`config.mk`:
```
export PLATFORM = asap7
export DESIGN_NAME = edge_capture_sequencer
export DESIGN_NICKNAME = d
export VERILOG_FILES = /design/src/rtl/edge_capture_sequencer.sv
export SDC_FILE = /design/constraint.sdc
export NUM_CORES = 1
export LEC_CHECK = 0
export ABC_AREA = 1
export BUFFER_PORTS_ARGS = -buffer_cell BUFx4_ASAP7_75t_R
export CAP_MARGIN = 0
export CORE_MARGIN = 3
export CORE_UTILIZATION = 61
export CORNER = BC
export DETAILED_ROUTE_END_ITERATION = 10
export GPL_TIMING_DRIVEN = 0
export HOLD_SLACK_MARGIN = 8.0
export PLACE_DENSITY_LB_ADDON = 0.25
export SLEW_MARGIN = 15
export SYNTH_ARGS = -nofsm -noshare
export SYNTH_HDL_FRONTEND = slang
export SYNTH_SLANG_ARGS = --single-unit
```
`constraint.sdc`:
```
# times in ps, capacitances in fF
create_clock -name clk -period 320 [get_ports clk]
set_clock_uncertainty 10 [all_clocks]
set_input_delay 48 -clock clk [delete_from_list [all_inputs] [get_ports clk]]
set_output_delay 48 -clock clk [all_outputs]
set_load 1 [all_outputs]
```
`src/rtl/edge_capture_sequencer.sv`:
```
// Sequencer around a rising-edge detector: gates its reset, windows a capture run and
// timestamps each edge into a small FIFO. Holdoff after each edge exists only with EDGE_CAPTURE_HOLDOFF_EN.
module edge_capture_sequencer #(
    parameter int TS_W       = 32,
    parameter int CNT_W      = 16,
    parameter int FIFO_DEPTH = 4
) (
    input  logic             clk,
    input  logic             reset,
    input  logic             start,
    input  logic             stop,
    input  logic [CNT_W-1:0] window_len,
    input  logic [CNT_W-1:0] holdoff_len,
    input  logic [CNT_W-1:0] max_events,
    input  logic             edge_in,
    output logic             det_reset,
    output logic             busy,
    output logic             done,
    output logic             timeout,
    output logic [CNT_W-1:0] event_count,
    output logic             overflow,
    output logic [TS_W-1:0]  ts_data,
    output logic             ts_valid,
    input  logic             ts_ready
);

    localparam int PTR_W = $clog2(FIFO_DEPTH);

    localparam logic [2:0] S_IDLE    = 3'd0;
    localparam logic [2:0] S_CLEAR   = 3'd1;
    localparam logic [2:0] S_RUN     = 3'd2;
    localparam logic [2:0] S_FINISH  = 3'd4;
`ifdef EDGE_CAPTURE_HOLDOFF_EN
    localparam logic [2:0] S_HOLDOFF = 3'd3;
`endif

    logic [2:0]       state_q, state_d;
    logic [TS_W-1:0]  ts_cnt_q;
    logic [CNT_W-1:0] win_len_q, max_ev_q;
    logic [CNT_W-1:0] win_cnt_q, win_cnt_d;
    logic [CNT_W-1:0] event_count_q, event_count_d;
    logic             timeout_q, timeout_d;
    logic             overflow_q, overflow_d;

    logic [TS_W-1:0]  fifoMem [FIFO_DEPTH];
    logic [PTR_W:0]   wr_ptr_q, rd_ptr_q;

    logic             startAcc, inWindow, capture, expired, maxHit;
    logic             fifoEmpty, fifoFull, push, pop;
    logic [CNT_W-1:0] countInc;

`ifdef EDGE_CAPTURE_HOLDOFF_EN
    logic [CNT_W-1:0] hold_len_q;
    logic [CNT_W-1:0] hold_cnt_q, hold_cnt_d;
    assign inWindow = (state_q == S_RUN) || (state_q == S_HOLDOFF);
`else
    logic unused_holdoff;
    assign unused_holdoff = ^holdoff_len;
    assign inWindow = (state_q == S_RUN);
`endif

    assign startAcc  = start && (state_q == S_IDLE);
    assign capture   = edge_in && (state_q == S_RUN);
    assign expired   = inWindow && (win_len_q != '0) && (win_cnt_q == win_len_q);
    assign countInc  = (&event_count_q) ? event_count_q : event_count_q + CNT_W'(1);
    assign maxHit    = capture && (max_ev_q != '0) && (countInc == max_ev_q);

    // Extra pointer bit distinguishes full from empty; a pop frees the slot for a same-cycle push.
    assign fifoEmpty = (wr_ptr_q == rd_ptr_q);
    assign fifoFull  = (wr_ptr_q[PTR_W] != rd_ptr_q[PTR_W]) &&
                       (wr_ptr_q[PTR_W-1:0] == rd_ptr_q[PTR_W-1:0]);
    assign pop       = !fifoEmpty && ts_ready;
    assign push      = capture && (!fifoFull || pop);

    always_comb begin
        state_d       = state_q;
        win_cnt_d     = win_cnt_q;
        event_count_d = event_count_q;
        timeout_d     = timeout_q;
        overflow_d    = overflow_q;
`ifdef EDGE_CAPTURE_HOLDOFF_EN
        hold_cnt_d    = hold_cnt_q;
`endif
        case (state_q)
            S_IDLE: begin
                if (start) begin
                    state_d       = S_CLEAR;
                    win_cnt_d     = '0;
                    event_count_d = '0;
                    timeout_d     = 1'b0;
                    overflow_d    = 1'b0;
                end
            end
            S_CLEAR: begin
                state_d = stop ? S_FINISH : S_RUN;
            end
            S_RUN: begin
                win_cnt_d = win_cnt_q + CNT_W'(1);
                if (capture) begin
                    event_count_d = countInc;
                    if (fifoFull && !pop) overflow_d = 1'b1;
                end
                // Reaching max_events or an explicit stop beats window expiry for the timeout flag.
                if (maxHit || stop) begin
                    state_d = S_FINISH;
                end else if (expired) begin
                    state_d   = S_FINISH;
                    timeout_d = 1'b1;
`ifdef EDGE_CAPTURE_HOLDOFF_EN
                end else if (capture && (hold_len_q != '0)) begin
                    state_d    = S_HOLDOFF;
                    hold_cnt_d = CNT_W'(1);
`endif
                end
            end
`ifdef EDGE_CAPTURE_HOLDOFF_EN
            S_HOLDOFF: begin
                win_cnt_d = win_cnt_q + CNT_W'(1);
                if (stop) begin
                    state_d = S_FINISH;
                end else if (expired) begin
                    state_d   = S_FINISH;
                    timeout_d = 1'b1;
                end else if (hold_cnt_q == hold_len_q) begin
                    state_d = S_RUN;
                end else begin
                    hold_cnt_d = hold_cnt_q + CNT_W'(1);
                end
            end
`endif
            S_FINISH: begin
                state_d = S_IDLE;
            end
            default: begin
                state_d = S_IDLE;
            end
        endcase
    end

    always_ff @(posedge clk or posedge reset) begin
        if (reset) begin
            state_q       <= S_IDLE;
            ts_cnt_q      <= '0;
            win_len_q     <= '0;
            max_ev_q      <= '0;
            win_cnt_q     <= '0;
            event_count_q <= '0;
            timeout_q     <= 1'b0;
            overflow_q    <= 1'b0;
            wr_ptr_q      <= '0;
            rd_ptr_q      <= '0;
        end else begin
            state_q       <= state_d;
            ts_cnt_q      <= ts_cnt_q + TS_W'(1);
            win_cnt_q     <= win_cnt_d;
            event_count_q <= event_count_d;
            timeout_q     <= timeout_d;
            overflow_q    <= overflow_d;
            if (startAcc) begin
                win_len_q <= window_len;
                max_ev_q  <= max_events;
            end
            if (push) wr_ptr_q <= wr_ptr_q + (PTR_W+1)'(1);
            if (pop)  rd_ptr_q <= rd_ptr_q + (PTR_W+1)'(1);
        end
    end

`ifdef EDGE_CAPTURE_HOLDOFF_EN
    always_ff @(posedge clk or posedge reset) begin
        if (reset) begin
            hold_len_q <= '0;
            hold_cnt_q <= '0;
        end else begin
            hold_cnt_q <= hold_cnt_d;
            if (startAcc) hold_len_q <= holdoff_len;
        end
    end
`endif

    always_ff @(posedge clk) begin
        if (push) fifoMem[wr_ptr_q[PTR_W-1:0]] <= ts_cnt_q;
    end

    assign det_reset   = !inWindow;
    assign busy        = (state_q != S_IDLE);
    assign done        = (state_q == S_FINISH);
    assign timeout     = timeout_q;
    assign event_count = event_count_q;
    assign overflow    = overflow_q;
    assign ts_valid    = !fifoEmpty;
    assign ts_data     = fifoEmpty ? '0 : fifoMem[rd_ptr_q[PTR_W-1:0]];

endmodule

```
=== Word level (Yosys, flattened, before mapping) ===
Memories as Yosys holds them, arrays and structs flattened.
Index checks and enable logic that the tools add are counted.
W data, S select, Z words.

* Register bits: 107
* RAM bits: 128
* Input port bits: 54
* Output and inout bits: 54
* Memories: 1

{| class="wikitable"
|+ Memories
! name !! depth !! bits a word !! rd ports !! clocked after Yosys merged registers in !! write ports !! RTL line !! RTL
|-
| fifoMem || 4 || 32 || 1 || 0 || 1 || 45 || <nowiki>logic [TS_W-1:0] fifoMem [FIFO_DEPTH];</nowiki>
|}

* $add $sub $neg: 5
* Equal/unequal tests: 14
* Multiplexer cells: 20
* Reduce and logical (&&, ||, !) cells: 27

{| class="wikitable"
|+ Operators by type and width
! operator !! number
|-
| $pmux W16 S2 || 2
|-
| $mux W16 || 3
|-
| $add A16 B1 Y16 const B || 2
|-
| $add A32 B1 Y32 const B || 1
|-
| $eq A16 B16 Y1 || 2
|-
| $mux W32 || 1
|-
| $reduce_bool A16 Y1 || 2
|-
| $reduce_and A16 Y1 || 1
|-
| $mux W3 || 4
|-
| $logic_and A1 B1 Y1 || 10
|-
| $pmux W3 S3 || 1
|-
| $reduce_and A4 Y1 || 2
|-
| $mux W1 || 7
|-
| $add A3 B1 Y3 const B || 2
|-
| $ne A2 B1 Y1 const B || 3
|-
| $logic_not A1 Y1 || 4
|-
| $ne A2 B2 Y1 const B || 2
|-
| $pmux W1 S2 || 2
|-
| $reduce_and A2 Y1 || 2
|-
| $eq A3 B1 Y1 const B || 1
|-
| $eq A3 B2 Y1 const B || 1
|-
| $eq A3 B3 Y1 || 1
|-
| $eq A3 B3 Y1 const B || 1
|-
| $logic_not A3 Y1 || 1
|-
| 7 further kinds || 8
|}

=== Longest topological paths before layout ===
Gate-level depths: netlist (run 1).

* Depth after elaboration: 8
* Mapped depth: 15
* Depth with buffers taken out: 13

=== Least setup slack after synthesis (run 1) ===
No wires, ideal clock.

* Path kind: reg-to-reg
* Start point: register event_count_q[1] (netlist: event_count[1])
* End point: register timeout_q (netlist: timeout)
* Library setup time: 15.0 ps
* Arrival: 256.1 ps
* Path slack: 38.8 ps
* Stages on the path, launching flop included: 14
* Path buffers: 1
* Clock period less this slack: 281.2 ps
* Cell sequence: DFFASRHQNx1 > NOR2x2 > NAND2x2 > NOR2x2 > NAND2x2 > BUFx3 > OAI21x1 > XOR2x2 > INVx1 > NAND2x1 > NOR3x1 > AOI21x1 > NAND2x1 > AOI21x1

* Cells in the longest elaborated chain, start to end: 7
* Elaborated cells on any way between the ends: 8
* Those cells by class: add/sub: 1; eq/ne: 2; mux: 1; reduce/logical: 4

{| class="wikitable"
|+ Ends and longest elaborated chain
! item !! RTL line !! RTL
|-
| start: declaration || 41 || <nowiki>logic [CNT_W-1:0] event_count_q, event_count_d;</nowiki>
|-
| start signal: assignment || 156 || <nowiki>event_count_q <= event_count_d;</nowiki>
|-
| $add A16 B1 Y16 / $reduce_and A16 Y1 (equally long branches) || 65 || <nowiki>assign countInc = (&event_count_q) ? event_count_q : event_count_q + CNT_W'(1);</nowiki>
|-
| $mux W16 (*) || 65 ||
|-
| $eq A16 B16 Y1 (*) || 66 || <nowiki>assign maxHit = capture && (max_ev_q != '0) && (countInc == max_ev_q);</nowiki>
|-
| $logic_and A1 B1 Y1 (*) || 66 ||
|-
| $logic_or A1 B1 Y1 (*) || 104 || <nowiki>if (maxHit || stop) begin</nowiki>
|-
| $ne A2 B2 Y1 (no line) (*) || n/a ||
|-
| $reduce_and A4 Y1 (no line) (*) || n/a ||
|-
| end signal: assignment || 157 || <nowiki>timeout_q <= timeout_d;</nowiki>
|-
| end: declaration || 42 || <nowiki>logic timeout_q, timeout_d;</nowiki>
|}

Every way passes the cells marked *; elsewhere a longest branch is shown, timed or not.
A chain may end at the register's enable or synchronous reset.

=== Worst setup path in the final report (run 1) ===
* Start point: register rd_ptr_q[1]
* End point: output port ts_data[27]

* Cells in the longest elaborated chain, start to end: 2
* Elaborated cells on any way between the ends: 3
* Those cells by class: eq/ne: 1; mux: 1; memory: 1

{| class="wikitable"
|+ Ends and longest elaborated chain
! item !! RTL line !! RTL
|-
| start: declaration || 46 || <nowiki>logic [PTR_W:0] wr_ptr_q, rd_ptr_q;</nowiki>
|-
| start signal: assignment || 164 || <nowiki>if (pop) rd_ptr_q <= rd_ptr_q + (PTR_W+1)'(1);</nowiki>
|-
| $mem_v2 Z4 W32 / $eq A3 B3 Y1 (equally long branches) || n/a ||
|-
| $mux W32 (*) || 191 || <nowiki>assign ts_data = fifoEmpty ? '0 : fifoMem[rd_ptr_q[PTR_W-1:0]];</nowiki>
|-
| end: declaration || 22 || <nowiki>output logic [TS_W-1:0] ts_data,</nowiki>
|}

Marked as above.

==> results of run 1 <==
cell usage in the layout (no fill, tap or decap), drive strengths merged:
master | synthesis | layout
AND2 | 29 | 29
AND3 | 43 | 43
AND4 | 18 | 18
AND5 | 2 | 2
AO21 | 202 | 202
AO22 | 11 | 11
AO32 | 5 | 5
AOI21 | 80 | 80
AOI211 | 1 | 1
BUF | 69 | 312
DFFASRHQN | 107 | 107
DFFHQN | 128 | 128
INV | 129 | 131
NAND2 | 74 | 74
NAND3 | 11 | 11
NOR2 | 188 | 188
NOR3 | 6 | 6
OA21 | 81 | 81
OA211 | 1 | 1
OAI21 | 20 | 20
OAI22 | 6 | 6
OR4 | 2 | 2
OR5 | 2 | 2
TIEHI | 1 | 107
XNOR2 | 13 | 13
XOR2 | 56 | 56
logic make-up after synthesis:
family / synth area share
XOR/XNOR: 0.06283
other: 0.0002483
buffers and inverters: 0.06390
AND/OR/NAND/NOR: 0.1992
flip-flops: 0.4422
AO/OA/AOI/OAI: 0.2316
worst max-delay path, delay by kind of cell (launching register included):
kind | cells | cell delay (ps)
xor gates and xnor gates | 1 | 25
AOI/OAI and AO/OA | 1 | 18
buffers and inverters | 4 | 60
DFF | 1 | 39
and+or+nand+nor | 2 | 30
path summary, 6_finish.rpt:
path                                startpoint           end  slack (ps)  cells after the start
worst min-delay path                      stop    state_q[1]          14                      5
min in group asynchronous                reset    state_q[0]          22                      6
worst max register to register  event_count[2]       timeout          12                     13
worst min register to register     ts_cnt_q[0]   ts_cnt_q[0]          23                      0
max in group asynchronous                reset  win_len_q[9]         241                      6
worst max-delay path               rd_ptr_q[1]   ts_data[27]          10                      8
stage by stage:
stage	setup WS [ps]	utilization	cell area [µm²]	setup TNS, ps
final	10.44	0.7361	208.9	0
after global routing	0.6828	0.7361	208.9	0
after CTS	2.309	0.7347	208.5	0
after detailed placement	12.78	0.6847	194.4	0
after global placement	-5.796	0.6824	193.7	-123.9
after floorplan	38.82	-	180.8	0
flip-flops by register name, indices dropped and copies added, names as in the netlist:
signal	flops
event_count	16
timeout	1
win_cnt_q	16
win_len_q	16
overflow	1
fifoMem	128
max_ev_q	16
ts_cnt_q	32
state_q	3
rd_ptr_q	3
wr_ptr_q	3
per-layer routing:
| metal | vias up | wire length (µm) |
|---|---|---|
| M2 | 6755 | 1273 |
| M3 | 831 | 1968 |
| M6 | 0 | 0 |
| M7 | - | 0 |
| M1 | 4776 | - |
| M4 | 99 | 539 |
| M5 | 0 | 93 |
what timing repair did:
action / CTS / global route
hold endpoints to repair: 64 / 0
setup buffers: 2 / 2
resized for setup: 12 / 5
cloned: 0 / 0
setup endpoints to repair: 30 / 32
pin swaps: 0 / 0
hold buffers: 98 / 0
power by group through the flow:
stage          Clock (mW)  Combinational, mW  Sequential, mW
4_1_cts             0.880               2.81            1.99
2_1_floorplan           0               2.07            1.99
3_3_place_gp            0               2.65            2.01
6_report            0.876               2.82            1.99
3_5_place_dp            0               2.68            2.02
5_1_grt             0.915               2.96            2.02
layout make-up:
cell class / instances / area [µm²]
multi-input combinational: 851 / 87.01
sequential: 235 / 77.89
buffer: 69 / 5.949
tie: 107 / 4.680
clock buffer: 48 / 6.444
inverter: 129 / 5.759
clock inverter: 2 / 0.1604
fill: 1347 / 74.91
tap: 124 / 3.616
timing repair buffer: 195 / 17.42
==> flow_summary.json, run 1 <==
{
  "maximum_fanout_count_along_the_critical_path": 10,
  "internal_power_mw": 3.735,
  "dp_hpwl_um": 2655,
  "global_route.usage.m4": 0.03145,
  "avgViaCountPerCell": 7.080,
  "critical_path_capture_point_type": "output pin",
  "clk_path_buf_depth": 3,
  "power.share.clock": 0.154,
  "run_status": "complete, no violations",
  "die_span_x_um": 22.99,
  "timing_worst_setup_path_type": "flop to output pin",
  "vias_post_dr": 12460,
  "pin_count": 108,
  "relative_contribution_of_sequential_cells_to_total_power": 0.350,
  "use_m2": 0.1855,
  "setup_viol": 0,
  "dr.pass1.iters": 4,
  "synth_top_area_cell": "DFFASRHQNx1_ASAP7_75t_R",
  "worstSkewPairLatency_ps": 74,
  "fin_cells": 1760,
  "vias_in_the_first_global_route": 11720,
  "design.final.nets": 1669,
  "ctsHtreeMaxLevel": 1,
  "fin_crit_sh": 0.9674,
  "fp.dieArea_um2": 528.6,
  "synth.yosys.seq_area_share": 0.4422,
  "grt_start_max_net_pins": 54,
  "gr-usage-m3": 0.1865,
  "worst_slew_margin_rel": 0.7913,
  "whs_ps": 14.47,
  "die_h_um": 22.99,
  "yosys.area.top_type_share": 0.2303,
  "clkTransAtPathRegs_ps": 13,
  "crit_path_max_incr_delay_ps": 39,
  "synthMostInstantiatedCell": "AO21x1_ASAP7_75t_R",
  "detail_route.wirelength_um": 3875,
  "timing.fmax_mhz": 3230,
  "cts.sink_count": 235,
  "crit_path_start_kind": "flop",
  "drt-wirelength-per-cell_um": 2.202,
  "critical_path.cell_chain": "BUFx3, XOR2x2, NOR2x1, AND2x4, INVx4, BUFx12f, OA21x2, BUFx4",
  "worst-endpoint-required_ps": 262,
  "drc": 0,
  "cellLeakagePower_nw": 114.9,
  "synth.ff_latch_count": 235,
  "global_route_wire_length_before_repair_um": 6059,
  "postRouteAntennaNets": 0,
  "synth_ff_type": "DFFHQNx1_ASAP7_75t_R",
  "p_total_mw": 5.690,
  "synthCells": 1285,
  "worst_path_max_delay_cell": "DFFASRHQNx1_ASAP7_75t_R",
  "placedCellCount": 1608,
  "synthArstFlopShare": 0.4553,
  "p_per_area_nw_per_um2": 27240,
  "ys.warnings.count": 1,
  "timing_max_transition_violations_final": 0,
  "drt-initial-drc-count": 313,
  "max_slew.worst_pin.slew_ps": 66.80,
  "core.rowCount": 62,
  "root_buffer": "BUFx4_ASAP7_75t_R",
  "timing.max_cap.violations": 0,
  "synthDistinctLibCells": 34,
  "most_utilized_layer_in_the_global_route_result": "M3",
  "worst-endpoint-arrival_ps": 252,
  "drive_gt1_frac": 0.3099,
  "ir_drop_v": 0.009112,
  "core_area_um2": 283.8,
  "finalWeightedCongestion": 0.5401,
  "worstHoldPathType": "input port to flop",
  "io_buffers": 91,
  "grt.overflow.total": 0,
  "syn_area_um2": 176.1,
  "antennaDiodeCount": 0,
  "initial_utilization": 0.6206,
  "power.share.switching": 0.3435,
  "switching_power_mw": 1.955,
  "syn_to_final_growth_pct": 18.62,
  "tritoncts": "built",
  "post_synth.cell_area_avg_um2": 0.1371,
  "synth_top_cells_by_count": "202 x AO21x1_ASAP7_75t_R, 185 x NOR2x1_ASAP7_75t_R, 128 x DFFHQNx1_ASAP7_75t_R, 126 x INVx1_ASAP7_75t_R, 107 x DFFASRHQNx1_ASAP7_75t_R",
  "rsz0062_at_grt": "no",
  "cts_made_buffers": 27,
  "finalWorstPathRequiredPeriod_ps": 309.6,
  "synth.area.top_cells": "DFFASRHQNx1_ASAP7_75t_R 23%, DFFHQNx1_ASAP7_75t_R 21%, AO21x1_ASAP7_75t_R 10%",
  "timing.final.hold_violations": 0,
  "power.share.combinational": 0.496,
  "globalRouteTotalUtil": 0.08650
}
Power figures use the tool's default switching activity.
==> run 2: changes to the inputs <==
--- a/config.mk
+++ b/config.mk
@@ -12,7 +12,6 @@
 export CORE_UTILIZATION = 61
 export CORNER = BC
 export DETAILED_ROUTE_END_ITERATION = 10
-export GPL_TIMING_DRIVEN = 0
 export HOLD_SLACK_MARGIN = 8.0
 export PLACE_DENSITY_LB_ADDON = 0.25
 export SLEW_MARGIN = 15
==> flow_summary.json, run 2 (synthesis gave the netlist of run 1 again) <==
{
  "largest_register_ff_count": 128,
  "pin_count": 108,
  "area.sequential_um2": 77.89,
  "worst_hold_path.num_cells": 4,
  "worst-endpoint-required_ps": 262,
  "initial_utilization": 0.6206,
  "grt.overflow.total": 0,
  "whs_ps": 12.99,
  "fill_cells": 1321,
  "io_buffers": 91,
  "timing.hold.worst.start": "start",
  "detail_route.wirelength_um": 3605,
  "critical_path_capture_point_type": "output pin",
  "critPathTopFamily": "compound AO/OA/AOI/OAI gates",
  "timing.final.hold_violations": 0,
  "critical_path.cell_chain": "BUFx10, OA21x2, OA21x2, OA21x2, BUFx4",
  "finalWeightedCongestion": 0.5317,
  "p_total_mw": 5.798,
  "cellLeakagePower_nw": 115.2,
  "vias_in_the_first_global_route": 11470,
  "cp_common_cell": "OA21x2_ASAP7_75t_R",
  "die_h_um": 22.99,
  "worst_path_max_delay_cell": "DFFASRHQNx1_ASAP7_75t_R",
  "crit_path_max_incr_delay_ps": 52,
  "clk_path_buf_depth": 3,
  "hold_end": "max_ev_q[9]",
  "cts.sink_count": 235,
  "root_buffer": "BUFx4_ASAP7_75t_R",
  "max_slew.worst_pin.slew_ps": 126.3,
  "dr.pass1.iters": 3,
  "layout_common_cells": "202 x AO21x1_ASAP7_75t_R, 185 x NOR2x1_ASAP7_75t_R, 128 x DFFHQNx1_ASAP7_75t_R, 122 x INVx1_ASAP7_75t_R",
  "ff2ff_path_depth": 14,
  "core_area_um2": 283.8,
  "die_span_x_um": 22.99,
  "finish.utilization": 0.7332,
  "fin_crit_sh": 0.9909,
  "antennaDiodeCount": 0,
  "drive_gt1_frac": 0.2981,
  "drt-wirelength-per-cell_um": 2.091,
  "design.final.nets": 1634,
  "setup_viol": 0,
  "worst-endpoint-arrival_ps": 259,
  "worstSkewPairLatency_ps": 75,
  "p_per_area_nw_per_um2": 27860,
  "rr_startpoint": "event_count[2]",
  "ctsHtreeMaxLevel": 1,
  "fp.dieArea_um2": 528.6,
  "clkTransAtPathRegs_ps": 15,
  "core.rowCount": 62,
  "tritoncts": "built",
  "syn_to_final_growth_pct": 18.15,
  "timing.max_cap.violations": 0,
  "timing_worst_setup_path_type": "flop to output pin",
  "maximum_fanout_count_along_the_critical_path": 64,
  "timing.fmax_mhz": 3154,
  "cp_num_buf_inv": 2,
  "drt-initial-drc-count": 288,
  "timing.setup.tns_ps": 0,
  "avgViaCountPerCell": 6.968,
  "reg2reg_setup_slack_ps": 12,
  "rsz0062_at_grt": "yes",
  "postRouteAntennaNets": 0,
  "mostFrequentLayoutCell": "AO21x1_ASAP7_75t_R",
  "multiInputGateArea_um2": 87.01,
  "vias_post_dr": 12010,
  "run_status": "complete, no violations",
  "cts_made_buffers": 27,
  "worst_slew_margin_rel": 0.6052,
  "crit_path_start_kind": "flop",
  "ir_drop_v": 0.008751,
  "worstHoldPathType": "input port to flop",
  "drc": 0,
  "worst_r2r_endpoint": "timeout",
  "global_route_wire_length_before_repair_um": 5776,
  "grt_start_max_net_pins": 65,
  "timing_max_transition_violations_final": 0,
  "finalWorstPathRequiredPeriod_ps": 317.1,
  "dp_hpwl_um": 2409,
  "globalRouteTotalUtil": 0.08105
}
-- run 2: worst max path at each step --
stage	from	endpoint	slack (ps)	depth (start not counted)
floorplan	event_count[1]	timeout	39	13
global placement	event_count[2]	timeout	24	12
detailed placement	event_count[2]	timeout	21	12
CTS	rd_ptr_q[0]	ts_data[8]	0.5	5
global route	rd_ptr_q[0]	ts_data[4]	-4	5
finish	rd_ptr_q[0]	ts_data[1]	3	5
-- run 2: what timing repair did --
action / CTS / global route
endpoints found under the hold margin: 65 / 0
endpoints found under the setup margin: 32 / 33
hold buffers: 102 / 0
setup buffers: 2 / 2
gates resized for setup: 14 / 7
pin swaps: 0 / 2
-- run 2: where the power goes --
group | internal [mW] | total (mW) | switching [mW] | leakage [nW]
registers | 1.66 | 2.00 | 0.338 | 30.2
clock network | 0.642 | 1.05 | 0.406 | 7.06
logic | 1.57 | 2.75 | 1.19 | 78.0
total | 3.87 | 5.80 | 1.93 | 115
-- run 2: cell type report --
cell class                 count  share of cell area
multi-input combinational    851              0.4181
tie                          107             0.02249
sequential                   235              0.3742
timing repair buffer         229              0.1011
tap                          124             0.01737
clock buffer                  47             0.03825
clock inverter                 2           0.0007006
inverter                     129             0.02774
-- run 2: metal layers --
metal	wire [µm]	vias up	global-route usage
M1	-	4705	-
M2	1268	6576	0.1729
M3	1876	656	0.1776
M4	392	75	0.02738
M5	68	0	0.01217
M6	0	0	0
M7	0	-	0
-- run 2: tightest hold or removal path: cells and delay by family --
family                 cells  cell delay (ps)
AO/OA/AOI/OAI              1               12
AND/OR/NAND/NOR            1               16
buffers and inverters      2               35
-- run 2: per-stage QoR --
stage / setup WS, ps / cell area, µm² / std cells
final: 2.926 / 208.1 / 1724
after global routing: -3.588 / 208.1 / 1724
after CTS: 0.4731 / 207.6 / 1722
after detailed placement: 21.00 / 191.6 / 1569
after global placement: 24.35 / 191.6 / 1569
after floorplan: 38.82 / 180.8 / 1391
==> run 3: changes to the inputs <==
--- a/config.mk
+++ b/config.mk
@@ -7,7 +7,8 @@
 export LEC_CHECK = 0
 export ABC_AREA = 1
 export BUFFER_PORTS_ARGS = -buffer_cell BUFx4_ASAP7_75t_R
-export CAP_MARGIN = 0
+export CAP_MARGIN = 25
+export CORE_ASPECT_RATIO = 0.75
 export CORE_MARGIN = 3
 export CORE_UTILIZATION = 61
 export CORNER = BC
==> constraint.sdc (replaced) <==
# times in ps, capacitances in fF
create_clock -name clk -period 310 [get_ports clk]
set_clock_uncertainty 10 [all_clocks]
set_input_delay 46.5 -clock clk [delete_from_list [all_inputs] [get_ports clk]]
set_output_delay 46.5 -clock clk [all_outputs]
set_load 1 [all_outputs]
==> flow_summary.json, run 3 (synthesis gave the netlist of run 1 again) <==
{
  "run_status": "complete, no violations",
  "relative_contribution_of_sequential_cells_to_total_power": 0.349,
  "power.share.switching": 0.3463,
  "rr_startpoint": "event_count[5]",
  "drive_gt1_frac": 0.3025,
  "pin_count": 108,
  "timing.max_cap.violations": 0,
  "critPathTopFamily": "flip-flops",
  "whs_ps": 12.22,
  "use_m2": 0.1994,
  "power.share.clock": 0.144,
  "global_route.usage.m4": 0.01814,
  "ctsHtreeMaxLevel": 1,
  "crit_path_start_kind": "flop",
  "dp_hpwl_um": 2429,
  "core_area_um2": 279.7,
  "timing.final.hold_violations": 0,
  "m4_wirelength_um": 440,
  "cp_num_buf_inv": 3,
  "avgViaCountPerCell": 7.237,
  "ir_drop_v": 0.008052,
  "internal_power_mw": 3.858,
  "worst_setup_path_startpoint": "rd_ptr_q[1]",
  "finalWorstPathRequiredPeriod_ps": 302.7,
  "largest_register_ff_count": 128,
  "finalWeightedCongestion": 0.5824,
  "grt_start_max_net_pins": 65,
  "io_buffers": 91,
  "worstSkewPairLatency_ps": 74,
  "postRouteAntennaNets": 0,
  "die_h_um": 20.72,
  "dr.pass1.iters": 4,
  "cts_made_buffers": 26,
  "worst_slew_margin_rel": 0.6436,
  "worst_r2r_endpoint": "state_q[1]",
  "crit_path_max_incr_delay_ps": 51,
  "antennaDiodeCount": 0,
  "timing.final.ws_setup_ps": 7.338,
  "most_utilized_layer_in_the_global_route_result": "M2",
  "switching_power_mw": 2.044,
  "timing.fmax_mhz": 3304,
  "detail_route.wirelength_um": 3724,
  "setup_viol": 0,
  "root_buffer": "BUFx4_ASAP7_75t_R",
  "drc": 0,
  "reg2reg_setup_slack_ps": 8,
  "power.share.combinational": 0.508,
  "core.rowCount": 53,
  "timing_max_transition_violations_final": 0,
  "worst_path_max_delay_cell": "DFFASRHQNx1_ASAP7_75t_R",
  "ff2ff_path_depth": 13,
  "endpoint_of_the_most_critical_setup_path": "ts_data[6]",
  "globalRouteTotalUtil": 0.08059,
  "global_route_wire_length_before_repair_um": 5734,
  "critical_path.cell_chain": "XOR2x2, NOR2x2, AND2x4, INVx6, BUFx3, OA21x2, BUFx4",
  "cts.sink_count": 235,
  "clk_path_buf_depth": 3,
  "grt.overflow.total": 0,
  "fp.dieArea_um2": 530.8,
  "gr-usage-m3": 0.1540,
  "critical_path_capture_point_type": "output pin",
  "vias_post_dr": 12440,
  "maximum_fanout_count_along_the_critical_path": 6,
  "drt-wirelength-per-cell_um": 2.166,
  "m2Wirelength_um": 1396,
  "pre_cts_ws_ps": 9.769,
  "initial_utilization": 0.6297,
  "clkTransAtPathRegs_ps": 13,
  "tritoncts": "built",
  "worstHoldPathType": "input port to async pin",
  "die_span_x_um": 25.62,
  "worst-endpoint-arrival_ps": 246,
  "cp.depth": 7,
  "mostFrequentLayoutCell": "AO21x1_ASAP7_75t_R",
  "cellLeakagePower_nw": 116.3,
  "route.m3.wl_um": 1726,
  "fin_crit_sh": 0.9763,
  "design.final.nets": 1648,
  "p_per_area_nw_per_um2": 28360,
  "layout_common_cells": "202 x AO21x1_ASAP7_75t_R, 184 x NOR2x1_ASAP7_75t_R, 128 x DFFHQNx1_ASAP7_75t_R, 126 x INVx1_ASAP7_75t_R, 113 x BUFx2_ASAP7_75t_R",
  "vias_in_the_first_global_route": 11140,
  "max_slew.worst_pin.slew_ps": 114.0,
  "timing_worst_setup_path_type": "flop to output pin",
  "drt-initial-drc-count": 284,
  "syn_to_final_growth_pct": 18.17,
  "worst-endpoint-required_ps": 254
}
==> run 3: cell count changes in the layout (fill, tap and decap cells not counted), moves of 2 or more <==
cell,delta
BUFx4f_ASAP7_75t_R,+10
BUFx8_ASAP7_75t_R,-5
INVx1_ASAP7_75t_R,+4
INVx3_ASAP7_75t_R,-2
INVx6_ASAP7_75t_R,+2
BUFx2_ASAP7_75t_R,+10
BUFx12_ASAP7_75t_R,-7
BUFx3_ASAP7_75t_R,+7
BUFx4_ASAP7_75t_R,-11
BUFx12f_ASAP7_75t_R,+3
==> run 3: worst min path at each step <==
| stage | start | endpoint | slack [ps] | cells after the start |
|---|---|---|---|---|
| finish | reset | win_len_q[13] | 12 | 4 |
| global route | reset | win_len_q[13] | 9 | 4 |
| CTS | reset | win_len_q[13] | 10 | 4 |
| detailed placement | timeout | timeout | 30 | 1 |
| global placement | timeout | timeout | 30 | 1 |
| floorplan | ts_cnt_q[0] | ts_cnt_q[0] | 21 | 0 |
==> run 3: layout make-up <==
class	count	area (µm²)
multi-input cells	851	87.14
flip-flops and latches	235	77.89
well taps	106	3.091
clock inverters	6	0.2916
inverters	129	5.861
tie cells	107	4.680
clock buffers	41	5.672
fillers	1323	71.59
repair buffers	244	23.52
==> run 3: metrics by stage <==
step	util	TNS [ps]	instances	area (µm²)	power [mW]
2_1_floorplan	-	0	1391	180.8	4.184
3_3_place_gp	0.6840	0	1551	191.3	4.775
3_5_place_dp	0.6840	0	1551	191.3	4.800
4_1_cts	0.7376	0	1707	206.3	5.819
5_1_grt	0.7441	-1.669	1719	208.1	6.105
6_report	0.7441	0	1719	208.1	5.903
==> run 3: power by group through the flow <==
stage	clock, mW	sequential [mW]	combinational, mW
floorplan	0	2.05	2.13
global placement	0	2.08	2.69
detailed placement	0	2.09	2.72
CTS	0.849	2.06	2.91
global route	0.888	2.08	3.14
finish	0.847	2.06	3.00
==> run 3: what timing repair did <==
action                                  4_1_cts  5_1_grt
cloned                                        2        1
endpoints found under the hold margin        63        0
setup buffers                                 4       11
hold buffers                                103        0
gates resized for setup                      26       23
pin swaps                                     1        7
endpoints found under the setup margin       33       37
==> run 3: worst register-to-register path, stage delays in order, from the launching register on <==
cell and delay [ps]:
DFFASRHQNx1_ASAP7_75t_R 55, NOR2x1_ASAP7_75t_R 22, NAND2x1_ASAP7_75t_R 23, NOR2x2_ASAP7_75t_R 20, BUFx3_ASAP7_75t_R 26, AND2x2_ASAP7_75t_R 20, OAI21x1_ASAP7_75t_R 12, XOR2x2_ASAP7_75t_R 24
INVx1_ASAP7_75t_R 8, NOR2x1_ASAP7_75t_R 10, NAND3x1_ASAP7_75t_R 15, OAI21x1_ASAP7_75t_R 14, OAI22x1_ASAP7_75t_R 11, BUFx2_ASAP7_75t_R 15
==> run 3: metal layers <==
layer  up-vias  part of all wire
M6           4                 0
M5           4             0.043
M1        4732                 -
M7           -                 0
M3         812              0.46
M4         135              0.12
M2        6754              0.37
